File: src/rtl/muldiv_unit.sv
// muldiv_unit: iterative multiply/divide unit with architectural HI/LO.
// Shift-add multiply and restoring divide share one 2*WIDTH accumulator;
// one bit is resolved per cycle, so an operation takes WIDTH+1 edges.
// Optional macro MULDIV_SIGNED_EN enables signed MULT/DIV (op_i[1]=1).
// Ports:
//   clk_i, rst_i        clock, async active-high reset
//   start_i, op_i       request and op (00 MULTU, 01 DIVU, 10 MULT, 11 DIV)
//   a_i, b_i            operands, sampled on the accept edge
//   flush_i             abort any in-flight operation
//   mthi_i, mtlo_i      write wdata_i to HI / LO when not busy
//   busy_o, done_o      running / one-cycle result-written pulse
//   hi_o, lo_o          HI (product high / remainder), LO (low / quotient)
module muldiv_unit #(
    parameter int WIDTH = 32,
    parameter int CNT_W = $clog2(WIDTH) + 1
) (
    input  logic             clk_i,
    input  logic             rst_i,
    input  logic             start_i,
    input  logic [1:0]       op_i,
    input  logic [WIDTH-1:0] a_i,
    input  logic [WIDTH-1:0] b_i,
    input  logic             flush_i,
    input  logic             mthi_i,
    input  logic             mtlo_i,
    input  logic [WIDTH-1:0] wdata_i,
    output logic             busy_o,
    output logic             done_o,
    output logic [WIDTH-1:0] hi_o,
    output logic [WIDTH-1:0] lo_o
);
    typedef enum logic [1:0] {IDLE, RUN, DONE} state_t;

    state_t             r_state;
    state_t             w_state_nxt;
    logic [WIDTH-1:0]   r_a;
    logic [WIDTH-1:0]   r_b;
    logic [WIDTH-1:0]   r_hi;
    logic [WIDTH-1:0]   r_lo;
    logic [2*WIDTH-1:0] r_acc;
    logic [CNT_W-1:0]   r_cnt;
    logic               r_div;

    logic               w_idle_or_done;
    logic               w_accept;
    logic               w_dbz;
    logic               w_last;
    logic               w_fin;
    logic [WIDTH-1:0]   w_a_mag;
    logic [WIDTH-1:0]   w_b_mag;
    logic [WIDTH:0]     w_msum;
    logic [WIDTH:0]     w_rsh;
    logic [WIDTH:0]     w_dsub;
    logic               w_qbit;
    logic [2*WIDTH-1:0] w_mnext;
    logic [2*WIDTH-1:0] w_dnext;
    logic [2*WIDTH-1:0] w_step;
    logic [WIDTH-1:0]   w_res_hi;
    logic [WIDTH-1:0]   w_res_lo;

    assign w_idle_or_done = (r_state != RUN);
    assign w_accept       = w_idle_or_done & start_i & ~flush_i;
    assign w_dbz          = w_accept & op_i[0] & (b_i == '0);
    assign w_last         = (r_state == RUN) & (r_cnt == CNT_W'(WIDTH - 1));
    assign w_fin          = w_last & ~flush_i;

`ifdef MULDIV_SIGNED_EN
    logic w_sa;
    logic w_sb;
    logic r_neg_q;
    logic r_neg_r;
    logic [2*WIDTH-1:0] w_prod;

    assign w_sa    = op_i[1] & a_i[WIDTH-1];
    assign w_sb    = op_i[1] & b_i[WIDTH-1];
    assign w_a_mag = w_sa ? -a_i : a_i;
    assign w_b_mag = w_sb ? -b_i : b_i;
`else
    assign w_a_mag = a_i;
    assign w_b_mag = b_i;
`endif

    // Multiply: add multiplicand into the upper half when the current
    // multiplier bit (LSB of shifting r_a) is set, then shift right.
    assign w_msum  = {1'b0, r_acc[2*WIDTH-1:WIDTH]}
                   + {1'b0, (r_a[0] ? r_b : '0)};
    assign w_mnext = {w_msum, r_acc[WIDTH-1:1]};

    // Divide: bring in the next dividend bit (MSB of shifting r_a),
    // subtract the divisor if it fits; quotient bits enter at the LSB.
    assign w_rsh   = {r_acc[2*WIDTH-1:WIDTH], r_a[WIDTH-1]};
    assign w_qbit  = (w_rsh >= {1'b0, r_b});
    assign w_dsub  = w_rsh - {1'b0, r_b};
    assign w_dnext = {(w_qbit ? w_dsub[WIDTH-1:0] : w_rsh[WIDTH-1:0]),
                      r_acc[WIDTH-2:0], w_qbit};

    assign w_step  = r_div ? w_dnext : w_mnext;

`ifdef MULDIV_SIGNED_EN
    assign w_prod = r_neg_q ? -w_step : w_step;
    always_comb begin
        w_res_hi = w_prod[2*WIDTH-1:WIDTH];
        w_res_lo = w_prod[WIDTH-1:0];
        if (r_div) begin
            w_res_hi = r_neg_r ? -w_step[2*WIDTH-1:WIDTH]
                               : w_step[2*WIDTH-1:WIDTH];
            w_res_lo = r_neg_q ? -w_step[WIDTH-1:0]
                               : w_step[WIDTH-1:0];
        end
    end
`else
    assign w_res_hi = w_step[2*WIDTH-1:WIDTH];
    assign w_res_lo = w_step[WIDTH-1:0];
`endif

    always_ff @(posedge clk_i or posedge rst_i) begin
        if (rst_i) begin
            r_state <= IDLE;
        end else begin
            r_state <= w_state_nxt;
        end
    end

    always_comb begin
        w_state_nxt = r_state;
        unique case (r_state)
            IDLE, DONE: begin
                if (w_dbz) begin
                    w_state_nxt = DONE;
                end else if (w_accept) begin
                    w_state_nxt = RUN;
                end else begin
                    w_state_nxt = IDLE;
                end
            end
            RUN: begin
                if (w_last) begin
                    w_state_nxt = DONE;
                end
            end
            default: w_state_nxt = IDLE;
        endcase
        if (flush_i) begin
            w_state_nxt = IDLE;
        end
    end

    always_ff @(posedge clk_i or posedge rst_i) begin
        if (rst_i) begin
            r_a   <= '0;
            r_b   <= '0;
            r_acc <= '0;
            r_cnt <= '0;
            r_div <= 1'b0;
            r_hi  <= '0;
            r_lo  <= '0;
`ifdef MULDIV_SIGNED_EN
            r_neg_q <= 1'b0;
            r_neg_r <= 1'b0;
`endif
        end else begin
            if (w_accept) begin
                r_a   <= w_a_mag;
                r_b   <= w_b_mag;
                r_div <= op_i[0];
                r_acc <= '0;
                r_cnt <= '0;
`ifdef MULDIV_SIGNED_EN
                r_neg_q <= w_sa ^ w_sb;
                r_neg_r <= w_sa;
`endif
            end else if (r_state == RUN) begin
                r_acc <= w_step;
                r_a   <= r_div ? {r_a[WIDTH-2:0], 1'b0}
                               : {1'b0, r_a[WIDTH-1:1]};
                r_cnt <= r_cnt + CNT_W'(1);
            end

            // Result writes win over mthi/mtlo on the same edge.
            if (w_dbz) begin
                r_hi <= a_i;
                r_lo <= '1;
            end else if (w_fin) begin
                r_hi <= w_res_hi;
                r_lo <= w_res_lo;
            end else if (w_idle_or_done) begin
                if (mthi_i) begin
                    r_hi <= wdata_i;
                end
                if (mtlo_i) begin
                    r_lo <= wdata_i;
                end
            end
        end
    end

    assign busy_o = (r_state == RUN);
    assign done_o = (r_state == DONE);
    assign hi_o   = r_hi;
    assign lo_o   = r_lo;
endmodule

File: config.mk
export PLATFORM = ihp-sg13g2
export DESIGN_NAME = muldiv_unit
export DESIGN_NICKNAME = d
export VERILOG_FILES = /design/src/rtl/muldiv_unit.sv
export SDC_FILE = /design/constraint.sdc
export NUM_CORES = 1
export LEC_CHECK = 0
export BUFFER_PORTS_ARGS = -buffer_cell sg13g2_buf_2
export CORE_MARGIN = 20
export CORE_UTILIZATION = 51
export CTS_CLUSTER_SIZE = 5
export DETAILED_ROUTE_END_ITERATION = 6
export PLACE_DENSITY = 0.81
export SYNTH_ARGS = -nofsm -noshare
export SYNTH_HDL_FRONTEND = slang
export SYNTH_SLANG_ARGS = --single-unit
export TNS_END_PERCENT = 100
File: constraint.sdc
create_clock -name clk_i -period 11.55 [get_ports clk_i]
set_clock_uncertainty 0.15 [all_clocks]
set_input_delay 0.5775 -clock clk_i [delete_from_list [all_inputs] [get_ports clk_i]]
set_output_delay 0.5775 -clock clk_i [all_outputs]
set_load 0.005 [all_outputs]
Word-level counts from Yosys, hierarchy flattened
Cells that the tools add are included.

Add/subtract/negate cells: 3. $lt $le $gt $ge: 1. Eq/ne operators: 5. Multiplexer cells: 23. Bitwise operators: 7. Reduce and logical (&&, ||, !) cells: 9.

Operators with widths (count): 32-bit two-way mux (13); 64-bit two-way mux (3); 32-bit by 32-bit adder with 33-bit output (1); 33-bit by 32-bit greater-or-equal comparator with 1-bit output (1); 32-bit logical NOT (1); 32-bit subtractor (1); 6-bit two-way mux (2); 3-bit nonzero test (3); 6-bit by 1-bit adder with 6-bit output, second input constant (1); 1-bit bitwise AND (6); 6-bit by 5-bit == test with 1-bit output, second input constant (1); 2-bit two-way mux (3); 2-bit case mux with 2 select lines (1); 2-bit AND reduction (2); 3-bit by 2-bit inequality test with 1-bit output, second input constant (1); 2-bit by 1-bit == test with 1-bit output, second input constant (1); 2-bit == test, second input constant (1); 2-bit logical NOT (1); 2-bit by 1-bit inequality test with 1-bit output, second input constant (1); 2-bit nonzero test (1); 2-bit OR reduction (1); 1-bit two-way mux (1); 1-bit NOT (1).

Register bits after elaboration: 201. Input bits: 104. Output and inout port bits: 66. Logic and storage cells: 56.

Logic depth before layout (Yosys ltp)
Gate-level depths: netlist of run 1.

Word-level depth: 8. Mapped depth: 21.

Worst setup path before layout of run 1
No wires, ideal clock.

Path type: reg-to-reg. Start point: register r_acc[42]. End point: register r_acc[61]. Library setup time: 0.130 ns. Data arrival time: 2.424 ns. Data required time: 11.270 ns. Setup slack: 8.845 ns. Stages on the path, launching flop included: 21. Path buffers: 5. Clock period less this slack: 2.705 ns. Cell sequence: dfrbpq_1 buf_8 nor2b_2 nor4_2 nand3_1 nor4_2 a21o_2 nand3_1 a221oi_1 buf_8 a221oi_1 nor3_2 a21oi_2 buf_4 or2_1 buf_8 buf_16 or3_1 nand3_1 nand4_1 o21ai_1.

Word-level cells in the longest chain between the ends: 5. Elaborated cells between the ends (all ways): 7. Classes of those cells: add/sub: 2; order compare: 1; mux: 4.

RTL lines: start, declared (RTL line 40) `logic [2*WIDTH-1:0] r_acc;`; start signal, assigned (RTL line 173) `r_acc <= w_step;`; 32-bit subtractor / 33-bit by 32-bit greater-or-equal comparator with 1-bit output (equally long branches) (RTL line 93, 92); 32-bit two-way mux (RTL line 94) `assign w_dnext = {(w_qbit ? w_dsub[WIDTH-1:0] : w_rsh[WIDTH-1:0]),`; 64-bit two-way mux * (RTL line 97) `assign w_step = r_div ? w_dnext : w_mnext;`; 64-bit two-way mux * (RTL line 172) `end else if (r_state == RUN) begin`; 64-bit two-way mux * (RTL line 162) `if (w_accept) begin`.

Every way passes the cells marked *; elsewhere a longest branch is shown, timed or not. The select of a mux whose other input is x is not followed. A chain may end at the register's enable or synchronous reset.

Final worst setup path of run 1
Start point: register r_b[1]. End point: register r_hi[25], in the netlist hi_o[25].

Word-level cells in the longest chain between the ends: 5. Elaborated cells between the ends (all ways): 8. Classes of those cells: add/sub: 2; order compare: 1; mux: 5.

RTL lines: start, declared (RTL line 37) `logic [WIDTH-1:0] r_b;`; start signal, assigned (RTL line 164) `r_b <= w_b_mag;`; 32-bit two-way mux, or another cell as far along (RTL line 86) `+ {1'b0, (r_a[0] ? r_b : '0)};`; 32-bit by 32-bit adder with 33-bit output / 32-bit two-way mux (equally long branches) (RTL line 86, 94); 64-bit two-way mux * (RTL line 97); 32-bit two-way mux * (RTL line 183) `end else if (w_fin) begin`; 32-bit two-way mux * (RTL line 180) `if (w_dbz) begin`; end signal, assigned (RTL line 181) `r_hi <= a_i;`; end signal, assigned (RTL line 184) `r_hi <= w_res_hi;`; end signal, assigned (RTL line 188) `r_hi <= wdata_i;`; end, declared (RTL line 38) `logic [WIDTH-1:0] r_hi;`.

Every way passes the cells marked *; elsewhere a longest branch is shown, timed or not.

==> flow_metrics.tcl, run 1 <==
set metrics [dict create \
    grt_util_metal2_pct 29.2 \
    gr-usage-all-layers_pct 11.6 \
    cts_made_buffers 50 \
    power_density_mw_per_mm2 98.2 \
    tapCellCount 0 \
    clock_latency_ns 0.33 \
    rsz0062_at_grt "false" \
    grt_pass1_wl_um 101000 \
    drv_fanout 0 \
    setup_viol 0 \
    metal3_usage_pct 17.9 \
    drt_first_pass_iters 5 \
    row_count 60 \
    timing.final.crit_period_ns 4.11 \
    final_cell_mix "244 x o21ai_1, 211 x buf_1, 201 x dfrbpq_1, 185 x nand2_1, 180 x nor2_1" \
    drv_slew 0 \
    io_buffers 168 \
    holdBufCountCts 0 \
    fmax_ghz 0.243 \
    grt_max_degree 9 \
    final_hold_viol_count 0 \
    ys_types 36 \
    critPathKind "register to register" \
    io_pins 170 \
    fp.dieArea_sq_mm 0.0729 \
    diodes 0 \
    fin_tns_setup_ns 0 \
    stdcell_area_sq_mm 0.0307 \
    crit_required_ns 11.57 \
    drive_gt1_share_pct 11.0 \
    grt.overflow.total 0 \
    worstPathMaxFanout 8 \
    hold_class "register to register" \
    grt_pass1_vias 14457 \
    tightest_slew_ns 0.753 \
    die_width_um 270 \
    post_layout_nonfiller_instances 2173 \
    core_area_sq_mm 0.0520 \
    place_hpwl_um 51700 \
    clk_pin_slew_ns 0.02 \
    cts_resized 0 \
    fin_hold_ws_ns 0.137 \
    syn_nets 2048 \
    nets 2270 \
    clk_path_buf_depth 3 \
    status "finished, final reports clean" \
    vias_per_cell 6.93 \
    netlist_area_sq_mm 0.0270 \
    num_vias 15050 \
    fp.dieH_um 270 \
    dp_cells 2114 \
    startpoint_type "register" \
    avgRoutedWirePerCell_um 30.3 \
    synth.avg_cell_area_sq_um 13.9 \
    antenna_found_initial 0 \
    busiest_layer "Metal2" \
    drt_iter0_markers 1196 \
    slew_headroom_pct 70.0 \
    cp-end-kind "register" \
    layout_commonest_cell "o21ai_1" \
    leakage_nw 1540 \
    ant_nets 0 \
    ys_warn_count 1 \
    cts_root_buf "buf_8" \
    maxCapViolCount 0 \
    vdd_ir_drop_max_mv 3.78 \
    syn_to_final_growth_pct 13.6 \
    fin_crit_sh_pct 35.6 \
    finish.utilization_pct 58.9 \
    postCtsSetupBuffers 0 \
    htreeDepth 3 \
    drc 0 \
    numClockSinks 201 \
    cts_tree "built" \
    yosysSeqAreaShare_pct 36.5 \
    use_metal4_pct 0.509 \
    synthCells 1944 \
    start_util_pct 51.9 \
    critical_path_arrival_ns 4.13 \
    post_dp_cell_area_sq_mm 0.0282 \
    wirelength_um 65900 \
    place_congestion 0.554 \
    synth_seq_cells 201 \
]
[per-stage QoR]
stage | total power [mW] | setup slack (ns)
after floorplan | 1.86 | 7.21
after global placement | 2.03 | 7.69
after detailed placement | 2.06 | 7.55
after CTS | 2.99 | 7.51
after global routing | 3.13 | 7.17
final | 3.01 | 7.44
[flip-flops by register name (all words and copies together), names as in the netlist]
register	flops
hi_o	32
lo_o	32
r_a	32
r_acc	64
r_b	32
r_cnt	6
r_div	1
r_state	2
[power breakdown]
| group | internal, mW | switching (mW) |
|---|---|---|
| sequential | 1.10 | 0.0912 |
| clock | 0.662 | 0.270 |
| combinational | 0.351 | 0.538 |
| total | 2.11 | 0.899 |
[routing by layer]
metal   wire length (um)  up-vias  share of wire [%]
Metal2             32300     7048                 49
Metal3             28900      720                 44
Metal4              4630        6                7.0
Metal5                27        -              0.041
Metal1                 -     7276                  -
[final cells by class]
class | count | area [sq um]
timing repair buffer | 379 | 3060
clock buffer | 58 | 2410
clock inverter | 1 | 5.44
inverter | 103 | 562
sequential | 201 | 9850
fill | 2719 | 21400
multi-input combinational | 1431 | 14800
[logic make-up after synthesis]
logic type	share of synthesized area [%]
DFF	36.5
xor gates and xnor gates	5.65
buffers and inverters	8.77
and+or+nand+nor	22.7
AOI/OAI and AO/OA	18.5
muxes	7.93
[worst max-delay path, stage by stage, from the launching register on]
cell	delay [ns]
dfrbpq_1	0.23
buf_1	0.19
nand3b_1	0.16
nand3_1	0.11
and4_1	0.17
a22oi_1	0.21
a21o_2	0.20
nand3_1	0.06
a221oi_1	0.16
a221oi_1	0.22
nor3_2	0.11
nor3_1	0.58
or2_1	0.29
buf_1	0.15
buf_1	0.19
buf_1	0.21
nor2_1	0.09
xnor2_1	0.10
o21ai_1	0.24
a221oi_1	0.15
[synth_stat cells]
| cell | count | area [sq um] |
|---|---|---|
| nand2b_1 | 70 | 635 |
| inv_1 | 102 | 555 |
| buf_16 | 1 | 45.4 |
| a21o_1 | 20 | 254 |
| xnor2_1 | 80 | 1160 |
| nand2_1 | 185 | 1340 |
| a21o_2 | 1 | 14.5 |
| nor2b_1 | 24 | 218 |
| nor2_1 | 180 | 1310 |
| or2_1 | 14 | 127 |
| a21oi_1 | 116 | 1050 |
| buf_4 | 14 | 203 |
| and3_1 | 14 | 178 |
| nor3_1 | 39 | 354 |
| xor2_1 | 25 | 363 |
| o21ai_1 | 244 | 2210 |
| and2_1 | 38 | 345 |
| or3_1 | 11 | 140 |
| buf_2 | 28 | 254 |
| dfrbpq_1 | 201 | 9850 |
| nor4_1 | 28 | 305 |
| or4_1 | 3 | 43.5 |
| a21oi_2 | 2 | 29.0 |
| nand3_1 | 62 | 562 |
| nor2b_2 | 1 | 12.7 |
| buf_8 | 6 | 142 |
| nor4_2 | 4 | 87.1 |
| a221oi_1 | 52 | 755 |
| a22oi_1 | 61 | 662 |
| mux2_1 | 118 | 2140 |
| buf_1 | 160 | 1160 |
| nand4_1 | 21 | 229 |
| nand3b_1 | 11 | 140 |
| and4_1 | 4 | 58.1 |
| inv_2 | 1 | 7.26 |
| nor3_2 | 3 | 49.0 |
[worst paths after layout]
| kind | start | depth (start not counted) | slack [ns] | endpoint |
|---|---|---|---|---|
| max | r_b[1] | 19 | 7.44 | hi_o[25] |
| max in group asynchronous | rst_i | 6 | 9.69 | r_acc[19] |
| min reg2reg | r_acc[0] | 2 | 0.14 | r_acc[0] |
| max reg2reg | r_b[1] | 19 | 7.44 | hi_o[25] |
| min in group asynchronous | rst_i | 2 | 0.50 | hi_o[21] |
| min | r_acc[0] | 2 | 0.14 | r_acc[0] |
No activity file was read; power rests on OpenSTA's default activity.
==> inputs of run 2 (changes only) <==
Settings changed: PLACE_DENSITY 0.81 to 0.84.
Clock period 11.55 ns to 3.68 ns, I/O delays scaled along.
==> run 2 against run 1 <==
Cell area up 5.1%. Utilization up 3.0 points. Critical endpoint is now hi_o[24]. Non-clock buffer count up 103. Sequential share of layout area down 1.6 points. Critical path depth unchanged. Largest power group unchanged. Clock power rose to 3.2 times the previous value. Wire length up 8.6%. Register-to-register slack worse by 7.3 ns. Hold slack worse by 0.12 ns. Cell count up 4.7%. Clock-buffer cell count unchanged. Via count up 7.0%.
==> flow_metrics.tcl, run 2 (synthesis results as in run 1) <==
set metrics [dict create \
    status "finished, final reports clean" \
    fill_cells 2558 \
    place_congestion 0.560 \
    stdcell_area_sq_mm 0.0322 \
    startpoint_type "register" \
    num_vias 16101 \
    drt_iter0_markers 1379 \
    seqPwrFrac_pct 39.0 \
    cts_tree "built" \
    comb_power_share_pct 30.4 \
    numClockSinks 201 \
    crit_required_ns 3.72 \
    drive_gt1_share_pct 10.8 \
    timing.final.crit_period_ns 3.59 \
    row_count 60 \
    fin_hold_ws_ns 0.0166 \
    metal2Wirelength_um 34300 \
    die_width_um 270 \
    grt_max_degree 9 \
    io_buffers 168 \
    clk_pin_slew_ns 0.02 \
    core_area_sq_mm 0.0520 \
    grt_pass1_vias 15104 \
    avgRoutedWirePerCell_um 31.4 \
    p_int_mw 6.70 \
    hold_class "primary input to register" \
    cts_made_buffers 50 \
    diodes 0 \
    whs_path_depth 3 \
    p_total_mw 9.62 \
    regMostFlops "r_acc" \
    leakage_nw 1490 \
    fin_crit_sh_pct 97.6 \
    nets 2373 \
    grt.overflow.total 0 \
    clk_path_buf_depth 3 \
    tapCellCount 0 \
    netSwitchingFraction_pct 30.3 \
    fmax_ghz 0.278 \
    dp_slack_ns 0.224 \
    final_cell_mix "244 x o21ai_1, 221 x buf_1, 201 x dfrbpq_1, 185 x nand2_1, 180 x nor2_1" \
    place_hpwl_um 52900 \
    setup_viol 0 \
    grt_pass1_wl_um 108000 \
    drv_fanout 0 \
    critPathKind "register to register" \
    fp.dieH_um 270 \
    maxCapViolCount 0 \
    cp-end-kind "register" \
    largest_reg_flops 64 \
    drt_first_pass_iters 5 \
    syn_to_final_growth_pct 19.4 \
    vias_per_cell 7.07 \
    wirelength_um 71500 \
    reg2regPathDepth 19 \
    power_density_mw_per_mm2 298 \
    p_sw_mw 2.91 \
    start_util_pct 51.9 \
    ant_nets 0 \
    final_hold_viol_count 0 \
    io_pins 170 \
    wl_metal4_um 7390 \
    critical_path_arrival_ns 3.63 \
    cts_root_buf "buf_8" \
    wl_metal3_um 29700 \
    worstPathMaxFanout 6 \
    layout_commonest_cell "o21ai_1" \
    fp.dieArea_sq_mm 0.0729 \
    tightest_slew_ns 0.581 \
    drc 0 \
    post_dp_cell_area_sq_mm 0.0283 \
    gr-usage-all-layers_pct 12.4 \
    htreeDepth 3 \
    drv_slew 0 \
    route.top_layer_used "Metal5" \
    clkPwrFrac_pct 30.6 \
    slew_headroom_pct 76.8 \
    antenna_found_initial 0 \
    vdd_ir_drop_max_mv 6.32 \
    setup_ws_ns 0.0871 \
    clock_latency_ns 0.32 \
]
## run 2: path summary, 6_finish.rpt
kind,startpoint,end,slack (ns)
setup / recovery,r_acc[36],hi_o[24],0.09
hold / removal,wdata_i[25],hi_o[25],0.02
setup reg to reg,r_acc[36],hi_o[24],0.09
hold reg to reg,r_cnt[5],r_cnt[5],0.15
max in group asynchronous,rst_i,r_b[9],1.95
min in group asynchronous,rst_i,lo_o[31],0.36
## run 2: per-stage QoR
| step | TNS, ns | utilization, % | std cells |
|---|---|---|---|
| after floorplan | 0 | - | 1944 |
| final | 0 | 61.9 | 2276 |
| after global routing | -0.0536 | 61.9 | 2276 |
| after CTS | 0 | 61.8 | 2271 |
| after global placement | 0 | 54.5 | 2125 |
| after detailed placement | 0 | 54.5 | 2125 |
## run 2: power groups by stage
stage	clock network [mW]	logic, mW	registers [mW]
5_1_grt	3.03	3.18	3.79
3_3_place_gp	0	2.62	3.74
4_1_cts	2.92	2.83	3.74
3_5_place_dp	0	2.73	3.75
6_report	2.94	2.92	3.76
2_1_floorplan	0	2.27	3.56
## run 2: area by class of cell
class                   instances  area (sq um)  area share [%]
multi-input cells            1431         14800            45.9
flip-flops and latches        201          9850            30.6
repair buffers                482          4620            14.3
clock buffers                  58          2410            7.49
inverters                     103           564            1.75
clock inverters                 1          5.44          0.0169
## run 2: critical path, stage by stage (launching register included)
cell	delay [ns]
dfrbpq_1	0.24
buf_1	0.16
nand2b_1	0.12
nand4_1	0.08
a21oi_1	0.11
nor4_2	0.20
a21o_2	0.17
nand3_1	0.12
a221oi_1	0.20
buf_2	0.14
buf_1	0.16
nand2_1	0.14
nand4_1	0.11
nand3_1	0.10
a21oi_1	0.11
mux2_1	0.22
xor2_1	0.11
o21ai_1	0.21
a221oi_1	0.16
dlygate4sd3_1	0.43
## run 2: per-layer routing
layer   up-vias  GRT usage (%)
Metal1     7481              -
Metal2     7467           31.7
Metal3     1123           18.4
Metal4       30           1.24
Metal5        -              0
## run 2: what timing repair did
action / CTS / global route
gates resized for setup: 0 / 1
hold buffers: 87 / 0
hold endpoints to repair: 80 / 0
setup endpoints to repair: 0 / 18
setup buffers: 0 / 5
==> inputs of run 3 (changes only) <==
Settings changed: PLACE_DENSITY 0.84 to 0.74, SLEW_MARGIN set to 20.
==> run 3 against run 2 <==
Register-to-register slack better by 0.13 ns. Global-route usage is 0.56 points lower. Combinational power about the same. Fmax increased by 3.7%. Cell area up 0.37%. Non-clock buffer count up 8. Via count is 4.5% lower. Utilization increased by 0.23 points. Critical path type unchanged. Critical endpoint is now hi_o[25]. Largest power group unchanged.
==> flow_metrics.tcl, run 3 (synthesis results as in run 1) <==
set metrics [dict create \
    status "finished, final reports clean" \
    critical_path_arrival_ns 3.51 \
    fmax_ghz 0.289 \
    cts_tree "built" \
    regMostFlops "r_acc" \
    place_congestion 0.568 \
    clk_pin_slew_ns 0.02 \
    startpoint "r_a[0]" \
    antenna_found_initial 0 \
    power_density_mw_per_mm2 296 \
    wirelength_um 68000 \
    hp-start "a_i[2]" \
    critPathKind "register to register" \
    die_width_um 270 \
    wl_metal3_um 29300 \
    grt_pass1_wl_um 103000 \
    fp.dieH_um 270 \
    row_count 60 \
    maxCapViolCount 0 \
    ant_nets 0 \
    num_vias 15381 \
    timing.final.crit_period_ns 3.46 \
    fin_crit_sh_pct 94.1 \
    startpoint_type "register" \
    reg2reg_from "r_a[0]" \
    drt_first_pass_iters 5 \
    metal2Wirelength_um 34000 \
    numClockSinks 201 \
    crit_required_ns 3.73 \
    io_pins 170 \
    drive_gt1_share_pct 11.0 \
    drv_slew 0 \
    grt.overflow.total 0 \
    place_hpwl_um 52300 \
    grt_max_degree 9 \
    clk_path_buf_depth 3 \
    cp-end-kind "register" \
    clock_latency_ns 0.32 \
    wl_metal4_um 4720 \
    grt_pass1_vias 14680 \
    final_hold_viol_count 0 \
    avgRoutedWirePerCell_um 29.8 \
    cts_root_buf "buf_8" \
    nets 2381 \
    syn_to_final_growth_pct 19.8 \
    tapCellCount 0 \
    drc 0 \
    layout_commonest_cell "o21ai_1" \
    p_total_mw 9.57 \
    vias_per_cell 6.73 \
    largest_reg_flops 64 \
    slew_headroom_pct 77.2 \
    fin_tns_setup_ns 0 \
    diodes 0 \
    fp.dieArea_sq_mm 0.0729 \
    cts_made_buffers 50 \
    hold_class "primary input to register" \
    leakage_nw 1470 \
    gr-usage-all-layers_pct 11.9 \
    vdd_ir_drop_max_mv 4.67 \
    setup_viol 0 \
    tightest_slew_ns 0.571 \
    drt_iter0_markers 1025 \
    start_util_pct 51.9 \
    io_buffers 168 \
    drv_fanout 0 \
    core_area_sq_mm 0.0520 \
    htreeDepth 3 \
    worstPathMaxFanout 8 \
    final_cell_mix "244 x o21ai_1, 216 x buf_1, 201 x dfrbpq_1, 185 x nand2_1" \
]
==> run 3: cell types whose count changed in the layout (fill, tap and decap cells not counted), sizes merged <==
cell         before  now
dlygate4sd3      87   94
buf             453  454
==> run 3: per-stage QoR <==
stage	instances	hold slack (ns)	area, sq um	util (%)	setup slack (ns)
after floorplan	1944	0.113	27000	-	0.975
after global placement	2123	0.129	28300	54.4	0.517
after detailed placement	2123	0.135	28300	54.4	0.394
after CTS	2276	0.000327	32300	62.0	0.0640
after global routing	2284	0.00312	32300	62.2	-0.00133
final	2284	0.0126	32300	62.2	0.216
==> run 3: final cells by class <==
type,count,area (sq um)
Clock buffer,58,2410
Clock inverter,1,5.44
Fill cell,2625,19700
Inverter,103,564
Multi-Input combinational cell,1431,14800
Sequential cell,201,9850
Timing Repair Buffer,490,4740
==> run 3: path summary, 6_finish.rpt <==
path                              to  slack, ns  cells after the start
setup / recovery            hi_o[25]       0.22                     20
setup reg to reg            hi_o[25]       0.22                     20
max in group asynchronous  r_acc[36]       2.19                      7
hold / removal                r_a[2]       0.01                      4
hold reg to reg             r_acc[0]       0.14                      2
min in group asynchronous  r_acc[62]       0.03                      2
==> run 3: repair_timing <==
action                                 4_1_cts  5_1_grt
setup endpoints to repair                    0       13
endpoints found under the hold margin       80        0
setup buffers                                0        8
gates resized for setup                      0        1
hold buffers                                94        0
==> run 3: where the power goes <==
part           switching [mW]  internal (mW)  total (mW)
registers               0.302           3.44        3.74
logic                    1.70           1.20        2.90
clock network           0.842           2.08        2.92
total                    2.84           6.72        9.57
==> run 3: layer usage <==
layer   GRT usage (%)  part of all wire (%)  up-vias
Metal4          0.853                   6.9        4
Metal3           18.1                    43      692
Metal1              -                     -     7498
Metal2           29.9                    50     7187
Metal5              0                 0.018        -
==> run 3: critical path, cell delays in order (launching register included) <==
cell and delay (ns):
dfrbpq_1 0.18, buf_2 0.14, buf_1 0.21, buf_2 0.19
buf_2 0.14, nand2_1 0.07, xor2_1 0.13, nor3_1 0.16
a21o_1 0.20, nor3_1 0.06, a221oi_1 0.17, o21ai_1 0.08
a21oi_1 0.09, and2_1 0.15, a221oi_1 0.17, nand3b_1 0.17
xnor2_1 0.12, nand2_1 0.05, o21ai_1 0.13, a221oi_1 0.17
dlygate4sd3_1 0.40
